===== config.mk =====
export PLATFORM = asap7
export DESIGN_NAME = fifo_wptr_ctrl
export DESIGN_NICKNAME = d
export VERILOG_FILES = /design/src/rtl/fifo_pkg.sv /design/src/rtl/fifo_gray2bin.sv /design/src/rtl/fifo_wptr_ctrl.sv
export SDC_FILE = /design/constraint.sdc
export NUM_CORES = 1
export LEC_CHECK = 0
export ABC_CLOCK_PERIOD_IN_PS = 610
export BUFFER_PORTS_ARGS = -buffer_cell BUFx2_ASAP7_75t_R
export CORE_MARGIN = 1.5
export CORE_UTILIZATION = 48
export CORNER = WC
export DETAILED_ROUTE_END_ITERATION = 10
export PLACE_DENSITY = 0.76
export SLEW_MARGIN = 5
export SYNTH_ARGS = -nofsm -noshare
export SYNTH_HDL_FRONTEND = slang
export SYNTH_HIERARCHICAL = 1
export SYNTH_MINIMUM_KEEP_SIZE = 0
export SYNTH_SLANG_ARGS = --single-unit

===== constraint.sdc =====
# times in ps, capacitances in fF
create_clock -name w_clk -period 610 [get_ports w_clk]
set_clock_uncertainty 20 [all_clocks]
set_input_delay 122 -clock w_clk [delete_from_list [all_inputs] [get_ports w_clk]]
set_output_delay 122 -clock w_clk [all_outputs]
set_load 1 [all_outputs]

===== src/rtl/fifo_pkg.sv =====
// Shared async-FIFO helpers: pointer width and Gray/binary conversion.
// Used by both the write-side and read-side pointer blocks.
package fifo_pkg;

    function automatic int unsigned FIFO_PTR_W(input int unsigned aw);
        return aw + 1;
    endfunction

    function automatic logic [31:0] bin2gray(input logic [31:0] b);
        return b ^ (b >> 1);
    endfunction

    // Each binary bit is the XOR of all Gray bits at and above it
    function automatic logic [31:0] gray2bin(input logic [31:0] g);
        logic [31:0] b;
        b = '0;
        for (int unsigned i = 0; i < 32; i++) begin
            b[i] = ^(g >> i);
        end
        return b;
    endfunction

endpackage


===== src/rtl/fifo_gray2bin.sv =====
// Parametrised Gray-to-binary converter (XOR prefix from the MSB down).
// Shared by the write side (synced read pointer) and the read side.
module fifo_gray2bin #(
    parameter int unsigned W = 4
) (
    input  logic [W-1:0] gray,
    output logic [W-1:0] bin
);

    always_comb begin
        bin = '0;
        for (int unsigned i = 0; i < W; i++) begin
            bin[i] = ^(gray >> i);
        end
    end

endmodule


===== src/rtl/fifo_wptr_ctrl.sv =====
// Async-FIFO write-side pointer and flag controller (w_clk domain).
// Optional sticky overflow flag: define WPTR_OVF_FLAG_EN.
module fifo_wptr_ctrl
    import fifo_pkg::*;
#(
    parameter int unsigned ADDR_WIDTH   = 3,
    parameter int unsigned AFULL_THRESH = 6
) (
    input  logic                                w_clk,
    input  logic                                w_rst_n,
    input  logic                                w_inc,
    input  logic [FIFO_PTR_W(ADDR_WIDTH)-1:0]   sync_r_ptr,
    output logic                                w_push,
    output logic [ADDR_WIDTH-1:0]               w_addr,
    output logic [FIFO_PTR_W(ADDR_WIDTH)-1:0]   gray_w_ptr,
    output logic                                w_full,
    output logic                                w_afull,
    output logic [FIFO_PTR_W(ADDR_WIDTH)-1:0]   w_level
`ifdef WPTR_OVF_FLAG_EN
    ,
    input  logic                                w_ovf_clr,
    output logic                                w_ovf
`endif
);

    localparam int unsigned PW = FIFO_PTR_W(ADDR_WIDTH);

    logic [PW-1:0] b;
    logic [PW-1:0] b_nxt;
    logic [PW-1:0] g_nxt;
    logic [PW-1:0] r_bin;
    logic [PW-1:0] full_cmp;
    logic [PW-1:0] level_nxt;
    logic          afull_nxt;

    fifo_gray2bin #(.W(PW)) u_r_gray2bin (
        .gray (sync_r_ptr),
        .bin  (r_bin)
    );

    // Full when the next write pointer equals the read pointer with its top two Gray bits inverted
    always_comb begin
        w_push    = w_inc & ~w_full;
        b_nxt     = b + PW'(w_push);
        g_nxt     = PW'(bin2gray(32'(b_nxt)));
        full_cmp  = {~sync_r_ptr[PW-1 -: 2], sync_r_ptr[PW-3:0]};
        level_nxt = b_nxt - r_bin;
        afull_nxt = 32'(level_nxt) >= AFULL_THRESH;
    end

    assign w_addr = b[ADDR_WIDTH-1:0];

    always_ff @(posedge w_clk or negedge w_rst_n) begin
        if (!w_rst_n) begin
            b          <= '0;
            gray_w_ptr <= '0;
            w_full     <= 1'b0;
            w_afull    <= 1'b0;
            w_level    <= '0;
        end else begin
            b          <= b_nxt;
            gray_w_ptr <= g_nxt;
            w_full     <= (g_nxt == full_cmp);
            w_afull    <= afull_nxt;
            w_level    <= level_nxt;
        end
    end

`ifdef WPTR_OVF_FLAG_EN
    always_ff @(posedge w_clk or negedge w_rst_n) begin
        if (!w_rst_n) begin
            w_ovf <= 1'b0;
        end else if (w_inc & w_full) begin
            w_ovf <= 1'b1;
        end else if (w_ovf_clr) begin
            w_ovf <= 1'b0;
        end
    end
`endif

endmodule


### Word level (Yosys, flattened, before mapping)

Cells that the tools add are included.

* add/sub/neg operators: 2
* order comparisons: 1
* equality and inequality tests: 1
* bitwise logic cells: 4
* reduce and logical (&&, ||, !) cells: 4

Operators by type and width (number)
* $reduce_xor A4 Y1: 4
* $add A4 B1 Y4: 1
* $eq A4 B4 Y1: 1
* $ge A4 B3 Y1 const B: 1
* $sub A4 B4 Y4: 1
* $xor A4 B3 Y4: 1
* $not A2 Y2: 1
* $and A1 B1 Y1: 1
* $not A1 Y1: 1

* register bits: 14
* input bits: 7
* output and inout bits: 14
* logic and storage cells: 17

### Logic depth before layout (Yosys ltp)

Gate-level depths: netlist (run 1).

* depth in word-level cells: 5
* mapped depth: 9
* depth with buffers taken out: 9

### Hierarchy

Netlist (run 1), hierarchy kept.

Modules (own cells, without submodules)
* fifo_wptr_ctrl: instances 1, cells each 57, area an instance 9.258 um^2
* fifo_gray2bin: instances 1, cells each 5, area an instance 0.744 um^2

### Least setup slack after synthesis (run 1)

OpenSTA, ideal clock, no wires.

* path kind: input -> register
* start point: input port w_inc
* end point: register w_afull
* setup time: 34.5 ps
* arrival: 444.3 ps
* slack: 111.3 ps
* stages: 9
* cells stage by stage: NAND2x2 NOR2x1 XNOR2x2 INVx1 FAx1 FAx1 XNOR2x2 XNOR2x1 AO21x2

* longest elaborated chain between the ends: 4

Ends and longest elaborated chain
* start: declaration: line fifo_wptr_ctrl.sv:11 `input logic w_inc,`
* $and A1 B1 Y1: line fifo_wptr_ctrl.sv:43 `w_push = w_inc & ~w_full;`
* $add A4 B1 Y4: line fifo_wptr_ctrl.sv:44 `b_nxt = b + PW'(w_push);`
* named net b_nxt[1]: line fifo_wptr_ctrl.sv:29 `logic [PW-1:0] b_nxt;`
* $sub A4 B4 Y4: line fifo_wptr_ctrl.sv:47 `level_nxt = b_nxt - r_bin;`
* named net level_nxt[3]: line fifo_wptr_ctrl.sv:33 `logic [PW-1:0] level_nxt;`
* $ge A4 B3 Y1: line fifo_wptr_ctrl.sv:48 `afull_nxt = 32'(level_nxt) >= AFULL_THRESH;`
* named net afull_nxt: line fifo_wptr_ctrl.sv:34 `logic afull_nxt;`
* end signal: assignment: line fifo_wptr_ctrl.sv:64 `w_afull <= afull_nxt;`
* end: declaration: line fifo_wptr_ctrl.sv:17 `output logic w_afull,`

The timed path passes the listed nets, and every way through them passes these cells.

### Worst setup path after layout (run 1)

* start point: register w_full
* end point: register w_afull

* longest elaborated chain between the ends: 5

Ends and longest elaborated chain
* start: declaration: line fifo_wptr_ctrl.sv:16 `output logic w_full,`
* start signal: assignment: line fifo_wptr_ctrl.sv:63 `w_full <= (g_nxt == full_cmp);`
* $not A1 Y1: line fifo_wptr_ctrl.sv:43
* $and A1 B1 Y1: line fifo_wptr_ctrl.sv:43
* $add A4 B1 Y4: line fifo_wptr_ctrl.sv:44
* named net b_nxt[1]: line fifo_wptr_ctrl.sv:29
* $sub A4 B4 Y4: line fifo_wptr_ctrl.sv:47
* named net level_nxt[3]: line fifo_wptr_ctrl.sv:33
* $ge A4 B3 Y1: line fifo_wptr_ctrl.sv:48
* named net afull_nxt: line fifo_wptr_ctrl.sv:34

The timed path passes the listed nets, and every way through them passes these cells.

==> reports/results.tsv, run 1 <==
metric	value	unit
status	finished, final reports clean	
synth-seq-cells	13	
start_util	51.0	%
grt_pass1_wl	239	um
cap_viol_max_count	0	
route.detailed.drc	0	
dr.pass1.iters	2	
rsz0062_at_grt	no	
cts_hold_buf	0	
yosys.cell_types.count	18	
yosysWarnings	33	
wirelength	139	um
busiest_layer	M2	
die_w	7.56	um
cts_sinks	13	
cts_root_buffer	BUFx2	
ctsHtreeMaxLevel	1	
syn_area	10.0	um2
drive_above_1_share	45.4	%
netlist_instances	62	
power.switching	44.5	uW
ir_worst_vdd	0.00294	V
vias	553	
cts_tree	done	
cts_resized	0	
viasPerCell	4.29	
die_area	57.2	um2
fmax	1940	MHz
setup_tns	0	ps
track_usage	3.32	%
nNetsFinal	107	
slowest_delay	110	ps
grt_overflow	0	
use_m2	6.53	%
clkPwrFrac	8.3	%
slew_headroom	72.4	%
syn_to_final_growth	31.3	%
r2r_slack	95	ps
grtUsagem4	1.71	%
ys_seq_area_share	49.3	%
clockBufferDepth	2	
port_buffers	20	
core	19.6	um2
fin_crit	515	ps
seqPwrFrac	33.1	%
io_pins	21	
cpMaxStageDelayCell	DFFASRHQNx1	
cts_setup_buffers	0	
clk_latency	59	ps
switching_share	33.8	%
drtIter0Drc	15	
grt_pass1_vias	534	
place_inst	125	
power_density	10000	nW/um2
timing.final.crit_share	84.5	%
dpl-instance-area	12.8	um2
ant_nets	0	
worst_slew_pin_slew	88.3	ps
worstSetupPathType	flop to flop	
cp.arrival	527	ps
setup_violations	0	
syn_area_per_cell	0.161	um2
cts_made_buffers	3	
wl_per_cell	1.08	um
p_leak	103	nW
row_count	16	
hold_class	input pin to async pin	
crit_path_end_kind	flop	
grt_max_degree	14	
fp.dieH	7.56	um
start_kind	flop	
dpl.hpwl	130	um
final-max-slew-violation-count	0	
hold_viol	0	
diodes	0	
combPwrFrac	58.5	%
post_layout_nonfiller_instances	129	
clkTransAtPathRegs	34	ps
internal_power	87.0	uW
globalplace.congestion	0.459	
stdcell_area	13.1	um2
critical_path.max_fanout	6	
path_cells	NAND2x2 -> NOR2x1 -> XNOR2x2 -> INVx1 -> FAx1 -> FAx1 -> XNOR2x2 -> XNOR2x1 -> AO21x2	
critPathRequiredTime	621	ps
m3_usage	6.00	%
-- final cells by class --
| type | count | area, um2 |
|---|---|---|
| Tie cell | 13 | 0.569 |
| Multi-Input combinational cell | 30 | 4.21 |
| Sequential cell | 13 | 4.93 |
| Clock buffer | 4 | 0.292 |
| Tap cell | 32 | 0.933 |
| Timing Repair Buffer | 20 | 1.46 |
| Inverter | 17 | 0.744 |
| Fill cell | 118 | 6.46 |
-- layout by cell type (no fill, tap or decap) --
cell type    synthesis  layout
XNOR2x1              2       2
BUFx2                1      24
OR3x1                1       1
XOR2x2               4       4
XOR2x1               1       1
OR2x2                1       1
OAI21x1              1       1
AND4x1               1       1
FAx1                 2       2
NAND2x2              1       1
INVx1               17      17
NOR2x1               2       2
AO21x2               1       1
AND2x2               2       2
DFFASRHQNx1         13      13
XNOR2x2              9       9
OA21x2               2       2
TIEHIx1              1      13
-- synthesized netlist by cell type --
cell         instances  area [um2]
FAx1                 2       0.408
XOR2x1               1       0.175
BUFx2                1      0.0729
AND2x2               2       0.175
OR3x1                1      0.0875
XNOR2x1              2       0.350
AND4x1               1       0.102
NOR2x1               2       0.175
INVx1               17       0.744
OA21x2               2       0.204
NAND2x2              1       0.146
OAI21x1              1       0.117
XNOR2x2              9        1.44
AO21x2               1       0.102
OR2x2                1      0.0875
XOR2x2               4       0.642
DFFASRHQNx1         13        4.93
TIEHIx1              1      0.0437
-- power by group through the flow --
| stage | registers, mW | clock network (mW) | logic [mW] |
|---|---|---|---|
| global route | 0.0440 | 0.0119 | 0.0817 |
| global placement | 0.0440 | 0 | 0.0775 |
| floorplan | 0.0436 | 0 | 0.0609 |
| detailed placement | 0.0443 | 0 | 0.0784 |
| CTS | 0.0437 | 0.0112 | 0.0785 |
| finish | 0.0436 | 0.0110 | 0.0771 |
-- worst max-delay path, delay by kind of cell, from the launching register on --
kind	cells	cell delay, ps
AO/OA/AOI/OAI	1	29
flip-flops	1	110
adder cells (fa/ha/maj)	2	87
AND/OR/NAND/NOR	2	81
buffers and inverters	1	19
XOR/XNOR	3	141
-- cells by family (layout without fill, tap and decap cells) --
logic type / after synthesis / count (layout) / share of synthesized area, %
other: 1 / 13 / 0.437
AOI/OAI and AO/OA: 4 / 4 / 4.23
and+or+nand+nor: 8 / 8 / 7.73
adders and majority gates: 2 / 2 / 4.08
DFF: 13 / 13 / 49.3
buffers and inverters: 18 / 41 / 8.16
xor gates and xnor gates: 16 / 16 / 26.1
-- per-layer routing --
layer  wire length [um]  vias to the layer above
M7                    0                        -
M6                    0                        0
M1                    -                      223
M5                    8                        0
M4                   20                       11
M2                   46                      284
M3                   64                       35
-- sequential cells by signal (all words and copies together), names as in the netlist --
register,flops
w_full,1
w_afull,1
w_level,4
gray_w_ptr,3
b,4
-- worst paths after layout --
check,startpoint,endpoint,cells past startpoint
max,w_full$_DFF_PN0_,w_afull$_DFF_PN0_,9
min,w_rst_n,b[3]$_DFF_PN0_,1
max reg2reg,w_full$_DFF_PN0_,w_afull$_DFF_PN0_,9
min reg2reg,b[3]$_DFF_PN0_,gray_w_ptr[2]$_DFF_PN0_,1
max in group asynchronous,w_rst_n,w_full$_DFF_PN0_,1
min in group w_clk,sync_r_ptr[3],w_level[3]$_DFF_PN0_,3
-- metrics by stage --
stage               hold WS, ps  total power [mW]  setup WS [ps]  util, %
finish                     41.8             0.132           94.7     67.0
global route               40.4             0.138           79.7     67.0
CTS                        41.7             0.133           92.9     67.0
detailed placement          105             0.123           63.2     65.6
global placement            103             0.122           66.5     65.6
floorplan                  73.8             0.105            111        -
(Power assumes the default switching activity.)
==> run 2: changes to the inputs <==
--- a/config.mk
+++ b/config.mk
@@ -5,7 +5,7 @@
 export SDC_FILE = /design/constraint.sdc
 export NUM_CORES = 1
 export LEC_CHECK = 0
-export ABC_CLOCK_PERIOD_IN_PS = 610
+export ABC_CLOCK_PERIOD_IN_PS = 485
 export BUFFER_PORTS_ARGS = -buffer_cell BUFx2_ASAP7_75t_R
 export CORE_MARGIN = 1.5
 export CORE_UTILIZATION = 48
==> constraint.sdc (replaced) <==
# times in ps, capacitances in fF
create_clock -name w_clk -period 485 [get_ports w_clk]
set_clock_uncertainty 20 [all_clocks]
set_input_delay 97 -clock w_clk [delete_from_list [all_inputs] [get_ports w_clk]]
set_output_delay 97 -clock w_clk [all_outputs]
set_load 1 [all_outputs]
==> reports/results.tsv, run 2 (synthesized netlist as in run 1, its figures left out) <==
metric	value	unit	change
status	finished with violations		
violations	setup timing		
cts_made_buffers	3		unchanged
cap_viol_max_count	0		unchanged
critical_path.max_fanout	3		-3
ir_worst_vdd	0.00466	V	+59%
track_usage	3.83	%	+0.51 points
grt_overflow	0		unchanged
rsz0062_at_grt	yes		
whs	10.8	ps	-31.0 ps
drtIter0Drc	10		-5
clk_latency	63	ps	+3 ps
nNetsFinal	118		+10%
wl_per_cell	1.11	um	+3.4%
clockBufferDepth	2		unchanged
ctsHtreeMaxLevel	1		unchanged
fmax	2060	MHz	+6.2%
viasPerCell	4.49		+4.8%
vias	629		+14%
cts_tree	done		
die_w	7.56	um	unchanged
hold_viol	0		unchanged
ant_nets	0		unchanged
io_pins	21		unchanged
diodes	0		unchanged
cts_root_buffer	BUFx2		
fill_cells	105		-11%
route.detailed.drc	0		unchanged
row_count	16		unchanged
grt_pass1_vias	603		+13%
fp.dieH	7.56	um	unchanged
globalplace.congestion	0.476		+3.5%
drive_above_1_share	52.8	%	+7.4 points
clkTransAtPathRegs	39	ps	+5 ps
crit_path_end_kind	flop		
core	19.6	um2	unchanged
p_leak	120	nW	+16%
start_util	51.0	%	unchanged
cpMaxStageDelayCell	DFFASRHQNx1		
timing.final.crit_share	100	%	+16 points
slew_headroom	72.7	%	+0.31 points
setup_violations	1		+1
final_cell_mix	33 x BUFx2, 16 x INVx1, 13 x DFFASRHQNx1, 13 x TIEHIx1, 9 x XNOR2x2		
cts_hold_buf	0		unchanged
setup_slack	-0.224	ps	-95.0 ps
critPathRequiredTime	505	ps	-116 ps
grt_pass1_wl	277	um	+16%
top_regs	b: 4 flops, w_level: 4 flops, gray_w_ptr: 3 flops		
dpl.hpwl	142	um	+9.6%
final_common_cell	BUFx2		
dr.pass1.iters	2		unchanged
worst_slew_pin_slew	87.3	ps	-0.979 ps
cp.arrival	506	ps	-21 ps
cts_sinks	13		unchanged
worstSetupPathType	flop to flop		
path_cells	NAND2x2 -> NOR2x2 -> XNOR2x2 -> INVx2 -> FAx1 -> FAx1 -> XNOR2x2 -> XNOR2x1 -> AO21x2		
grt_max_degree	14		unchanged
hold_class	input pin to async pin		
syn_to_final_growth	41.5	%	
port_buffers	20		unchanged
pre_cts_ws	-27.7	ps	-90.9 ps
wirelength	156	um	+12%
start_kind	flop		
slowest_delay	113	ps	+3 ps
power_density	12600	nW/um2	+26%
fin_crit	485	ps	-30.0 ps
cts_resized	0		unchanged
final-max-slew-violation-count	0		unchanged
die_area	57.2	um2	unchanged
-- run 2: cell types whose count changed in the layout (fill, tap and decap cells not counted) --
cell    change
NOR2x2      +1
INVx1       -1
NOR2x1      -1
BUFx3       +1
BUFx10      +1
BUFx2       +9
INVx2       +1
-- run 2: stage by stage --
stage	TNS, ps	instances	instance area [um2]	utilization [%]	power (mW)
final	-0.224	140	14.2	72.2	0.179
after global routing	-15.1	140	14.2	72.2	0.186
after CTS	-2.20	140	14.2	72.2	0.180
after detailed placement	-30.8	136	13.7	70.1	0.161
after global placement	-22.2	136	13.7	70.1	0.159
after floorplan	0	74	10.6	-	0.133
-- run 2: worst paths after layout --
| check | startpoint | to | slack [ps] | cells after the start |
|---|---|---|---|---|
| worst max-delay path | w_full$_DFF_PN0_ | w_afull$_DFF_PN0_ | -0.2 | 9 |
| worst min-delay path | w_rst_n | gray_w_ptr[2]$_DFF_PN0_ | 11 | 1 |
| worst max register to register | w_full$_DFF_PN0_ | w_afull$_DFF_PN0_ | -0.2 | 9 |
| worst min register to register | b[3]$_DFF_PN0_ | gray_w_ptr[2]$_DFF_PN0_ | 107 | 1 |
| max in group asynchronous | w_rst_n | b[0]$_DFF_PN0_ | 402 | 1 |
| min in group w_clk | sync_r_ptr[3] | w_level[3]$_DFF_PN0_ | 89 | 4 |
-- run 2: where the power goes --
group / internal (mW) / switching (mW) / leakage [nW]
clock network: 0.0117 / 0.00808 / 7.07
logic: 0.0596 / 0.0443 / 80.7
registers: 0.0474 / 0.00741 / 32.2
total: 0.119 / 0.0598 / 120
-- run 2: critical path, delay by kind of cell, from the launching register on --
family	cells	cell delay, ps
buffers and inverters	1	14
XOR/XNOR	3	139
AO/OA/AOI/OAI	1	29
AND/OR/NAND/NOR	2	61
adder cells (fa/ha/maj)	2	86
flip-flops	1	113
-- run 2: repair_timing --
item | 4_1_cts | 5_1_grt
setup buffers | 0 | 0
pin swaps | 2 | 2
gates cloned | 0 | 0
setup endpoints to repair | 1 | 1
-- run 2: routing by layer --
layer,GRT usage (%),wire length (um),vias up
M1,-,-,246
M2,7.51,55,336
M3,7.19,73,36
M4,1.57,17,11
M5,2.68,10,0
M6,0,0,0
M7,0,0,-
-- run 2: final cells by class --
class / count / area, um2 / area share [%]
flip-flops and latches: 13 / 4.93 / 34.8
multi-input cells: 30 / 4.27 / 30.2
repair buffers: 31 / 2.27 / 16.1
well taps: 32 / 0.933 / 6.59
inverters: 17 / 0.758 / 5.36
tie cells: 13 / 0.569 / 4.02
clock buffers: 4 / 0.423 / 2.99
==> run 3: changes to the inputs <==
--- a/config.mk
+++ b/config.mk
@@ -11,10 +11,13 @@
 export CORE_UTILIZATION = 48
 export CORNER = WC
 export DETAILED_ROUTE_END_ITERATION = 10
+export MAX_ROUTING_LAYER = M5
 export PLACE_DENSITY = 0.76
+export RECOVER_POWER = 25
 export SLEW_MARGIN = 5
 export SYNTH_ARGS = -nofsm -noshare
 export SYNTH_HDL_FRONTEND = slang
 export SYNTH_HIERARCHICAL = 1
 export SYNTH_MINIMUM_KEEP_SIZE = 0
 export SYNTH_SLANG_ARGS = --single-unit
+export TNS_END_PERCENT = 100
==> reports/results.tsv, run 3 (synthesized netlist as in run 1, its figures left out) <==
metric	value	unit	change
setup_violations	1		unchanged
cts_sinks	13		unchanged
slew_headroom	73.0	%	+0.27 points
place_inst	136		unchanged
clockBufferDepth	2		unchanged
status	finished with violations		
die_w	7.56	um	unchanged
worstSetupPathType	flop to flop		
route.detailed.drc	0		unchanged
p_leak	120	nW	about the same
critical_path.max_fanout	3		unchanged
grt_max_degree	14		unchanged
core	19.6	um2	unchanged
dr_wl_m3	76	um	+4.1%
wl_per_cell	1.13	um	+1.3%
viasPerCell	4.41		-1.9%
cts_made_buffers	3		unchanged
row_count	16		unchanged
nNetsFinal	118		unchanged
rsz0062_at_grt	yes		
clkTransAtPathRegs	38	ps	about the same
dr.pass1.iters	3		+1
io_pins	21		unchanged
port_buffers	20		unchanged
cts_tree	done		
cts_setup_buffers	0		unchanged
dpl.hpwl	143	um	+0.77%
grt_pass1_wl	266	um	-4.0%
drive_above_1_share	52.8	%	unchanged
dr_wl_m4	12	um	-29%
clk_latency	61	ps	about the same
cp.arrival	505	ps	about the same
cts_root_buffer	BUFx2		
ir_worst_vdd	0.00377	V	-19%
drtIter0Drc	12		+2
cts_resized	0		unchanged
top_layer_used	M5		
grt_pass1_vias	633		+5.0%
ctsHtreeMaxLevel	1		unchanged
hold_viol	0		unchanged
cap_viol_max_count	0		unchanged
violations	setup timing		
timing.final.crit_share	100	%	+0.24 points
final_common_cell	BUFx2		
diodes	0		unchanged
top_regs	b: 4 flops, w_level: 4 flops, gray_w_ptr: 3 flops		
whs	13.9	ps	+3.10 ps
vias	617		-1.9%
final_util	72.2	%	unchanged
final-max-slew-violation-count	0		unchanged
start_util	51.0	%	unchanged
power_density	12600	nW/um2	-0.10%
fp.dieH	7.56	um	unchanged
fin_crit	486	ps	+1.17 ps
post_layout_nonfiller_instances	140		unchanged
crit_path_end_kind	flop		
die_area	57.2	um2	unchanged
track_usage	4.87	%	+1.0 points
wl_m2	56	um	+1.8%
cts_hold_buf	0		unchanged
final_cell_mix	33 x BUFx2, 16 x INVx1, 13 x DFFASRHQNx1, 13 x TIEHIx1, 9 x XNOR2x2		
wirelength	158	um	+1.3%
hold_class	input pin to async pin		
start_kind	flop		
critPathRequiredTime	504	ps	-2 ps
ant_nets	0		unchanged
fmax	2060	MHz	-0.24%
globalplace.congestion	0.491		+3.2%
grt_overflow	0		unchanged
worst_slew_pin_slew	86.4	ps	-0.865 ps
setup_slack	-1.39	ps	-1.17 ps
syn_to_final_growth	41.5	%	unchanged
-- run 3: cell counts in the layout (fill, tap and decap cells not counted) --
Identical to the previous run, type by type.
-- run 3: final timing paths --
check                                       from                       to  slack, ps  depth (start not counted)
worst max-delay path            w_full$_DFF_PN0_        w_afull$_DFF_PN0_         -1                          9
worst min-delay path                     w_rst_n  gray_w_ptr[2]$_DFF_PN0_         14                          1
worst max register to register  w_full$_DFF_PN0_        w_afull$_DFF_PN0_         -1                          9
worst min register to register    b[3]$_DFF_PN0_  gray_w_ptr[2]$_DFF_PN0_        103                          1
max in group asynchronous                w_rst_n  gray_w_ptr[0]$_DFF_PN0_        402                          1
min in group w_clk                 sync_r_ptr[3]     w_level[3]$_DFF_PN0_         91                          4
-- run 3: per-layer routing --
| layer | vias up | GRT usage [%] |
|---|---|---|
| M4 | 11 | 1.64 |
| M6 | 0 | - |
| M7 | - | - |
| M1 | 244 | - |
| M2 | 332 | 6.87 |
| M3 | 30 | 7.24 |
| M5 | 0 | 2.75 |
-- run 3: timing repair --
item,in CTS,in global routing
setup endpoints to repair,1,1
pin swaps,1,0
endpoints found under the hold margin,0,0
-- run 3: metrics by stage --
stage               worst slack, ps  area, um2  setup TNS (ps)  total power, mW
finish                        -1.39       14.2           -1.39            0.178
detailed placement            -28.8       13.7           -33.7            0.161
global placement              -22.8       13.7           -22.8            0.159
CTS                           -4.72       14.2           -4.72            0.180
global route                  -14.5       14.2           -14.5            0.186
floorplan                      2.15       10.6               0            0.133
-- run 3: layout make-up --
| cell class | instances | area, um2 |
|---|---|---|
| clock buffers | 4 | 0.423 |
| fillers | 102 | 5.44 |
| inverters | 17 | 0.758 |
| multi-input cells | 30 | 4.27 |
| flip-flops and latches | 13 | 4.93 |
| well taps | 32 | 0.933 |
| tie cells | 13 | 0.569 |
| repair buffers | 31 | 2.27 |
-- run 3: critical path: stages (launching register included) --
cell,delay [ps]
DFFASRHQNx1,114
NAND2x2,36
NOR2x2,24
XNOR2x2,52
INVx2,14
FAx1,41
FAx1,45
XNOR2x2,54
XNOR2x1,34
AO21x2,29
-- run 3: power breakdown --
| group | internal, mW | leakage (nW) | switching (mW) |
|---|---|---|---|
| logic | 0.0596 | 80.7 | 0.0442 |
| clock network | 0.0117 | 7.07 | 0.00805 |
| registers | 0.0474 | 32.2 | 0.00745 |
| total | 0.119 | 120 | 0.0597 |
